<file path="src/rtl/pipeline_stall_ctrl.sv">
// rtl/pipeline_stall_ctrl.sv - pipeline freeze/flush sequencer with iterative-divider handshake
module pipeline_stall_ctrl #(
    parameter int MD_TIMEOUT = 64,
    parameter int CNT_W      = 32
) (
    input  logic             clk,
    input  logic             rst_n,
    input  logic             load_use_stall,
    input  logic             redirect,
    input  logic             md_req,
    input  logic             md_done,
    output logic             pc_we,
    output logic             if_id_we,
    output logic             if_id_flush,
    output logic             id_ex_we,
    output logic             id_ex_bubble,
    output logic             ex_mem_bubble,
    output logic             md_start,
    output logic             md_result_sel,
    output logic             md_error,
    output logic [CNT_W-1:0] stall_cycles
);

    localparam int WAIT_W = (MD_TIMEOUT > 2) ? $clog2(MD_TIMEOUT) : 1;
    localparam logic [WAIT_W-1:0] WAIT_LAST = WAIT_W'(MD_TIMEOUT - 1);

    typedef enum logic {RUN, MD_BUSY} state_t;

    state_t            state, nextState;
    logic [WAIT_W-1:0] waitCnt;
    logic              mdMask;

    logic pcWe, ifIdWe, idExWe, ifIdFlush, idExBubble, exMemBubble, resultSel;
    logic acceptMd, leaveBusy, mdTimeout;

    always_comb begin
        nextState   = state;
        pcWe        = 1'b1;
        ifIdWe      = 1'b1;
        idExWe      = 1'b1;
        ifIdFlush   = 1'b0;
        idExBubble  = 1'b0;
        exMemBubble = 1'b0;
        resultSel   = 1'b0;
        acceptMd    = 1'b0;
        leaveBusy   = 1'b0;
        mdTimeout   = 1'b0;
        case (state)
            RUN: begin
                if (redirect) begin
                    ifIdFlush  = 1'b1;
                    idExBubble = 1'b1;
                end else if (md_req && !mdMask) begin
                    pcWe        = 1'b0;
                    ifIdWe      = 1'b0;
                    idExWe      = 1'b0;
                    exMemBubble = 1'b1;
                    acceptMd    = 1'b1;
                    nextState   = MD_BUSY;
                end else if (load_use_stall) begin
                    pcWe       = 1'b0;
                    ifIdWe     = 1'b0;
                    idExBubble = 1'b1;
                end
            end
            MD_BUSY: begin
                if (md_done) begin
                    resultSel = 1'b1;
                    leaveBusy = 1'b1;
                    nextState = RUN;
                end else if (waitCnt == WAIT_LAST) begin
                    // Divider never answered: let the pipeline move on with the instruction dropped.
                    exMemBubble = 1'b1;
                    mdTimeout   = 1'b1;
                    leaveBusy   = 1'b1;
                    nextState   = RUN;
                end else begin
                    pcWe        = 1'b0;
                    ifIdWe      = 1'b0;
                    idExWe      = 1'b0;
                    exMemBubble = 1'b1;
                end
            end
            default: nextState = RUN;
        endcase
    end

    assign pc_we         = rst_n & pcWe;
    assign if_id_we      = rst_n & ifIdWe;
    assign id_ex_we      = rst_n & idExWe;
    assign if_id_flush   = ~rst_n | ifIdFlush;
    assign id_ex_bubble  = ~rst_n | idExBubble;
    assign ex_mem_bubble = ~rst_n | exMemBubble;
    assign md_result_sel = rst_n & resultSel;

    always_ff @(posedge clk or negedge rst_n) begin
        if (!rst_n) begin
            state        <= RUN;
            waitCnt      <= '0;
            mdMask       <= 1'b0;
            md_start     <= 1'b0;
            md_error     <= 1'b0;
            stall_cycles <= '0;
        end else begin
            state    <= nextState;
            md_start <= acceptMd;
            // The instruction in EX is still the finished DIV until the next edge.
            mdMask   <= leaveBusy;
            if (acceptMd || leaveBusy) begin
                waitCnt <= '0;
            end else if (state == MD_BUSY) begin
                waitCnt <= waitCnt + WAIT_W'(1);
            end
            if (mdTimeout) begin
                md_error <= 1'b1;
            end
            if (!pcWe && (stall_cycles != {CNT_W{1'b1}})) begin
                stall_cycles <= stall_cycles + CNT_W'(1);
            end
        end
    end

endmodule

</file>
<file path="config.mk">
export PLATFORM = asap7
export DESIGN_NAME = pipeline_stall_ctrl
export DESIGN_NICKNAME = d
export VERILOG_FILES = /design/src/rtl/pipeline_stall_ctrl.sv
export SDC_FILE = /design/constraint.sdc
export NUM_CORES = 1
export LEC_CHECK = 0
export ABC_AREA = 1
export BUFFER_PORTS_ARGS = -buffer_cell BUFx2_ASAP7_75t_R
export CORE_MARGIN = 1.5
export CORE_UTILIZATION = 63
export CORNER = TC
export DETAILED_ROUTE_END_ITERATION = 16
export GPL_ROUTABILITY_DRIVEN = 0
export PLACE_DENSITY_LB_ADDON = 0.15
export SYNTH_ARGS = -nofsm -noshare
export SYNTH_HDL_FRONTEND = slang
export SYNTH_SLANG_ARGS = --single-unit
export TNS_END_PERCENT = 100
</file>
<file path="constraint.sdc">
# times in ps, capacitances in fF
create_clock -name clk -period 685 [get_ports clk]
set_input_delay 68.5 -clock clk [delete_from_list [all_inputs] [get_ports clk]]
set_output_delay 68.5 -clock clk [all_outputs]
set_load 3 [all_outputs]
</file>
-- After elaboration in Yosys (flattened, before gate mapping)
Cells that the tools add are included.
- register bits after elaboration: 42
- input bits: 6
- word-level logic and storage cells: 54
- mux-type cells: 30
- reductions and logical operators: 6
- $add $sub $neg: 2
- bitwise operators: 8
- equality and inequality tests: 2
- operators with widths (operator ; number):
    32-bit by 1-bit adder with 32-bit output, second input constant ; 1
    32-bit inequality test, second input constant ; 1
    1-bit two-way mux ; 24
    6-bit two-way mux ; 2
    1-bit case mux with 2 select lines ; 4
    6-bit by 1-bit adder with 6-bit output, second input constant ; 1
    6-bit == test, second input constant ; 1
    1-bit AND ; 3
    1-bit bitwise OR ; 3
    1-bit logical AND ; 2
    1-bit zero test ; 2
    1-bit NOT ; 2
    2-bit nonzero test ; 1
    1-bit logical OR ; 1

-- Longest topological paths before layout
Gate-level depths: netlist of run 1.
- depth in word-level cells: 7
- mapped depth: 9

-- Worst setup path before layout of run 1
No wires, ideal clock.
- path kind: reg-to-reg
- from: reg stall_cycles[0]
- to: reg stall_cycles[10]
- cell stages (with the launch flop): 9
- data required time: 662.4 ps
- arrival: 270.4 ps
- path slack: 392.0 ps
- setup time: 22.6 ps
- cell sequence: DFFASRHQNx1 > NOR2x2 > NAND2x2 > NOR2x1 > NAND2x2 > OAI21x1 > BUFx12f > BUFx12f > OAI21x1
- word-level cells in the longest chain between the ends: 2
- RTL lines (item ; RTL line ; RTL):
    start, declared ; 21 ; output logic [CNT_W-1:0] stall_cycles
    start signal, assigned ; 118 ; stall_cycles <= stall_cycles + CNT_W'(1);
    branches (longest 2 deep; another with 32-bit by 1-bit adder with 32-bit output) ; - ;
Parallel ways; which one is timed is not known.
A chain may end at the register's enable or synchronous reset.

-- Worst setup path after layout of run 1
- from: reg stall_cycles[0]
- to: reg stall_cycles[17]
Same word-level chain as after synthesis.

==> impl_metrics.py, run 1 <==
metrics = {
    "cts": {
        "cts_tree": "built",
        "ctsHtreeMaxLevel": 2,
        "clkSinkCount": 42,
        "post-cts-setup-buffer-count": 0,
        "clock_latency_ps": 57,
        "root_buffer": "BUFx2",
        "cts_buffer_depth": 2,
        "hold_buffers": 0,
        "cts_buffers": 5,
        "clk_pin_slew_ps": 42,
        "cts_resized": 0,
    },
    "yosys": {
        "synthArstFlopShare": 1.00,
        "synthesis.area_um2": 45.3,
        "ys.flop_type": "DFFASRHQNx1",
        "ys_seq_area_frac": 0.352,
        "post-synth-top-count-cell": "NAND2x1",
        "syn_inst": 355,
        "avgSynthCellArea_um2": 0.128,
        "yosysTopAreaCell": "DFFASRHQNx1",
        "synth-warning-count": 1,
        "synth_area_leaders": "DFFASRHQNx1, NAND2x1, NOR2x1, OAI21x1, XOR2x2",
        "synthTopCellsByCount": "NAND2x1, NOR2x1, INVx1",
        "ys_ff_latch": 42,
        "yosysTopAreaCellShare": 0.352,
        "yosys.cell_types.count": 26,
    },
    "setup_path": {
        "critPathTopFamily": "simple AND/OR/NAND/NOR gates",
        "cpMaxStageDelayCell": "OAI21x1",
        "arrival_ps": 453,
        "crit_buf_inv": 1,
        "start_kind": "flip-flop",
        "worst_r2r_path_depth": 8,
        "crit_type": "reg -> reg",
        "r2r-start": "stall_cycles[0]",
        "slowest_delay_ps": 89,
        "r2r_slack_ps": 267,
        "path_depth": 8,
        "cp_max_fo": 42,
        "cp.required_ps": 720,
        "cp-startpoint": "stall_cycles[0]",
        "crit_chain": "NOR2x2 > NAND2x2 > NOR2x1 > NAND2x2 > OAI21x1 > BUFx6f > NAND2x1 > OAI21x1",
        "critPathCaptureType": "flip-flop",
        "reg2reg_to": "stall_cycles[17]",
    },
    "power_and_ir_drop": {
        "p_total_mw": 0.210,
        "p_per_area_mw_per_mm2": 4060,
        "ir_drop_uv": 1550,
        "leakagePower_nw": 38.5,
    },
    "placement": {
        "dpl.hpwl_um": 636,
        "numPortBuffers": 46,
    },
    "min_path": {
        "hold_path_depth": 2,
        "holdCritPathClass": "in -> reg",
        "hold_start": "md_req",
        "min_to": "md_start",
    },
    "routing": {
        "initialDrtViolationCount": 28,
        "m2_length_um": 303,
        "vias": 2980,
        "drt_wl_total_um": 803,
        "vias_per_cell": 5.91,
        "m3_length_um": 409,
        "detail_route.drc_violations": 0,
        "dr.pass1.iters": 4,
        "wl_m4_um": 71,
        "post_drt_wl_per_cell_um": 1.59,
        "antenna_left": 0,
    },
    "flow_run": {
        "drv_cap": 0,
    },
    "floorplanning": {
        "die_y_um": 11.5,
        "io_pins": 47,
        "start_util": 0.663,
        "coreArea_um2": 68.2,
        "dieWidth_um": 11.5,
        "num_rows": 30,
        "fp.dieArea_um2": 132,
    },
    "sta": {
        "post-route-period-util": 0.611,
        "slew_viol_final": 0,
        "period_minus_slack_ps": 418,
        "setup-tns-final_ps": 0,
        "setup_viol": 0,
        "skew_ps": 8.06,
        "hold_viol": 0,
        "slew_headroom": 0.414,
        "max_slew.worst_pin.slew_ps": 188,
        "timing.fmax_ghz": 2.39,
        "rsz0062_at_grt": "no",
    },
    "global_routing": {
        "gr-total-overflow": 0,
        "top_usage_layer": "M2",
        "grt_pass1_wl_mm": 1.35,
        "grt_pass1_vias": 2920,
        "track_usage": 0.0766,
        "grt_use_m4": 0.0242,
        "use_m2": 0.172,
        "m3_usage": 0.159,
        "grt_max_degree": 44,
    },
    "run_status": {
        "status": "complete, no violations",
    },
    "cells_and_area": {
        "drive_above_1_share": 0.221,
        "diodes": 0,
        "syn_to_final_growth_pct": 14.5,
        "layout.nets": 449,
    },
}
cell families after synthesis:
logic type             count (synthesis)  share of synthesized area
AND/OR/NAND/NOR                      181                      0.362
buffers and inverters                 59                     0.0792
AO/OA/AOI/OAI                         53                      0.138
flip-flops                            42                      0.352
XOR/XNOR                              19                     0.0673
other                                  1                   0.000966
metal layers:
metal | part of all wire | vias to the layer above
M4 | 0.088 | 28
M5 | 0.022 | 0
M1 | - | 1202
M7 | 0 | -
M3 | 0.51 | 147
M6 | 0 | 0
M2 | 0.38 | 1603
registers in the layout, summed over array words and instances, names as in the netlist:
name / cells
md_start: 1
stall_cycles: 32
md_error: 1
mdMask: 1
waitCnt: 6
state: 1
cells in the final DEF (no fill, tap or decap), drive strengths merged, types with 2 or more instances in the layout:
master and instances:
AND2 2, AND3 4, AO21 4, AO31 2
BUF 54, DFFASRHQN 42, INV 53, NAND2 98
NOR2 64, OA21 2, OAI21 44, OR2 9
TIEHI 42, XOR2 18
metrics by stage:
step                      hold WS [ps]  utilization  cells  setup WS, ps  instance area [um^2]
final                             31.0        0.759    504           267                  51.8
after global routing              28.2        0.759    504           256                  51.8
after CTS                         29.4        0.759    504           274                  51.8
after detailed placement          59.2        0.748    496           282                  51.1
after global placement            56.5        0.748    496           289                  51.1
after floorplan                   47.3            -    396           392                  47.1
worst max-delay path by stage:
stage	end	slack, ps
finish	stall_cycles[17]	267
detailed placement	stall_cycles[17]	282
global placement	stall_cycles[19]	289
global route	stall_cycles[17]	256
CTS	stall_cycles[17]	274
floorplan	stall_cycles[10]	392
final cells by class:
cell class / count / area, um^2
fill: 374 / 16.4
timing repair buffer: 48 / 3.59
tap: 60 / 1.75
clock buffer: 6 / 0.569
tie: 42 / 1.84
sequential: 42 / 15.9
inverter: 51 / 2.25
clock inverter: 2 / 0.190
multi-input combinational: 253 / 25.7
power by group:
group	switching, mW	internal [mW]
Combinational	0.0642	0.0314
Sequential	0.0125	0.0611
Clock	0.0259	0.0153
Total	0.103	0.108
Note: power is estimated with default switching activity, not from simulation.
==> run 2: changes to the inputs <==
--- a/config.mk
+++ b/config.mk
@@ -8,7 +8,7 @@
 export ABC_AREA = 1
 export BUFFER_PORTS_ARGS = -buffer_cell BUFx2_ASAP7_75t_R
 export CORE_MARGIN = 1.5
-export CORE_UTILIZATION = 63
+export CORE_UTILIZATION = 53
 export CORNER = TC
 export DETAILED_ROUTE_END_ITERATION = 16
 export GPL_ROUTABILITY_DRIVEN = 0
==> constraint.sdc (replaced) <==
# times in ps, capacitances in fF
create_clock -name clk -period 350 [get_ports clk]
set_input_delay 35 -clock clk [delete_from_list [all_inputs] [get_ports clk]]
set_output_delay 35 -clock clk [all_outputs]
set_load 3 [all_outputs]
==> run 2 against run 1 <==
  * Non-clock buffer count increased by 7
  * Via count increased by 1.7%
  * Critical endpoint is now pc_we
  * Final cell count increased by 2.4%
  * Clock skew decreased by 3.2 ps
  * Global-route usage decreased by 0.53 points
  * Register-to-register slack got worse by 240 ps
  * Setup slack got worse by 240 ps
  * Design area increased by 1.3%
  * Sequential power increased by 95%
  * Combinational power increased by 100%
  * Largest power group unchanged
==> impl_metrics.py, run 2 (synthesis gave the netlist of run 1 again) <==
metrics = {
    "routing": {
        "dr.pass1.iters": 3,
        "drt_wl_total_um": 844,
        "m3_length_um": 426,
        "post_drt_wl_per_cell_um": 1.64,
        "wl_m4_um": 50,
        "m2_length_um": 350,
        "vias": 3030,
        "vias_per_cell": 5.87,
        "detail_route.drc_violations": 0,
        "initialDrtViolationCount": 56,
        "antenna_left": 0,
    },
    "setup_path": {
        "r2r-start": "stall_cycles[0]",
        "cp.required_ps": 315,
        "crit_type": "reg -> out",
        "cp_max_fo": 6,
        "arrival_ps": 292,
        "cp-startpoint": "state",
        "start_kind": "flip-flop",
        "critPathCaptureType": "primary output",
    },
    "global_routing": {
        "grt_pass1_vias": 2942,
        "track_usage": 0.0713,
        "grt_max_degree": 43,
        "gr-total-overflow": 0,
        "grt_pass1_wl_mm": 1.40,
    },
    "floorplanning": {
        "num_rows": 33,
        "die_y_um": 12.2,
        "io_pins": 47,
        "fp.dieArea_um2": 150,
        "start_util": 0.553,
        "coreArea_um2": 81.8,
        "dieWidth_um": 12.2,
    },
    "cells_and_area": {
        "syn_to_final_growth_pct": 15.9,
        "utilization": 0.642,
        "layout.nets": 456,
        "drive_above_1_share": 0.231,
        "largest_register_ffs": 32,
        "fillerInstances": 507,
        "area.sequential_um2": 15.9,
        "final_common_cell": "NAND2x1",
        "final_cells": 516,
        "multi_input_area_um2": 25.7,
        "largest_register": "stall_cycles",
        "diodes": 0,
        "final_cell_mix": "NAND2x1, NOR2x1, BUFx2",
        "top_regs": "stall_cycles (32), waitCnt (6)",
    },
    "sta": {
        "slew_headroom": 0.519,
        "rsz0062_at_grt": "no",
        "max_slew.worst_pin.slew_ps": 154,
        "skew_ps": 4.82,
        "setup_viol": 0,
        "period_minus_slack_ps": 327,
        "post-route-period-util": 0.934,
        "hold_viol": 0,
        "holdWs_ps": 6.70,
        "slew_viol_final": 0,
        "setup-tns-final_ps": 0,
        "timing.fmax_ghz": 3.06,
    },
    "cts": {
        "cts_tree": "built",
        "clk_pin_slew_ps": 38,
        "cts_resized": 0,
        "root_buffer": "BUFx2",
        "cts_buffers": 5,
        "post-cts-setup-buffer-count": 0,
        "clock_latency_ps": 55,
        "ctsHtreeMaxLevel": 2,
        "cts_buffer_depth": 2,
        "clkSinkCount": 42,
    },
    "power_and_ir_drop": {
        "leakagePower_nw": 39.4,
        "p_total_mw": 0.407,
        "ir_drop_uv": 2210,
        "p_per_area_mw_per_mm2": 7760,
    },
    "flow_run": {
        "drv_cap": 0,
    },
    "min_path": {
        "holdCritPathClass": "in -> async",
    },
    "run_status": {
        "status": "complete, no violations",
    },
    "placement": {
        "dpl.hpwl_um": 682,
        "numPortBuffers": 46,
        "place_inst": 507,
    },
}
[run 2: cell count changes in the layout (fill, tap and decap cells not counted), sizes merged]
cell	change
BUF	+7
INV	-1
[run 2: final cells by class]
cell class,count,area share
clock buffers,6,0.0103
clock inverters,1,0.00139
inverters,51,0.0428
multi-input cells,253,0.490
flip-flops and latches,42,0.303
well taps,66,0.0367
tie cells,42,0.0350
repair buffers,55,0.0806
[run 2: path summary, 6_finish.rpt]
kind / depth (start not counted) / endpoint / slack, ps
worst min register to register: 1 / md_error / 54
worst max-delay path: 6 / pc_we / 23
worst max register to register: 7 / stall_cycles[0] / 24
worst min-delay path: 2 / stall_cycles[0] / 7
max in group asynchronous: 2 / stall_cycles[2] / 293
min in group clk: 3 / md_start / 11
[run 2: critical path, cell delays in order (launching register included)]
cell and delay [ps]:
DFFASRHQNx1 86, INVx2 24, NAND2x1 16, OAI21x1 40, NOR2x2 26, NOR2x1 17
BUFx2 26
[run 2: routing by layer]
metal | vias up | share of wire | GRT usage
M6 | 0 | 0 | 0
M3 | 118 | 0.50 | 0.150
M5 | 0 | 0.019 | 0.0131
M2 | 1668 | 0.41 | 0.162
M1 | 1215 | - | -
M4 | 29 | 0.059 | 0.0189
M7 | - | 0 | 0
[run 2: per-stage QoR]
stage	worst slack (ps)	instance area, um^2
after floorplan	57.0	47.1
after global placement	38.7	51.7
after detailed placement	33.6	51.7
after CTS	21.7	52.5
after global routing	9.21	52.5
final	23.0	52.5
[run 2: repair_timing]
item / CTS / global route
setup endpoints to repair: 0 / 0
hold buffers: 2 / 0
hold endpoints to repair: 2 / 0
[run 2: report_power, final]
| part | internal (mW) | switching, mW | leakage, nW |
|---|---|---|---|
| combinational | 0.0651 | 0.128 | 32.3 |
| sequential | 0.120 | 0.0238 | 6.43 |
| clock | 0.0254 | 0.0457 | 0.657 |
| total | 0.210 | 0.197 | 39.4 |
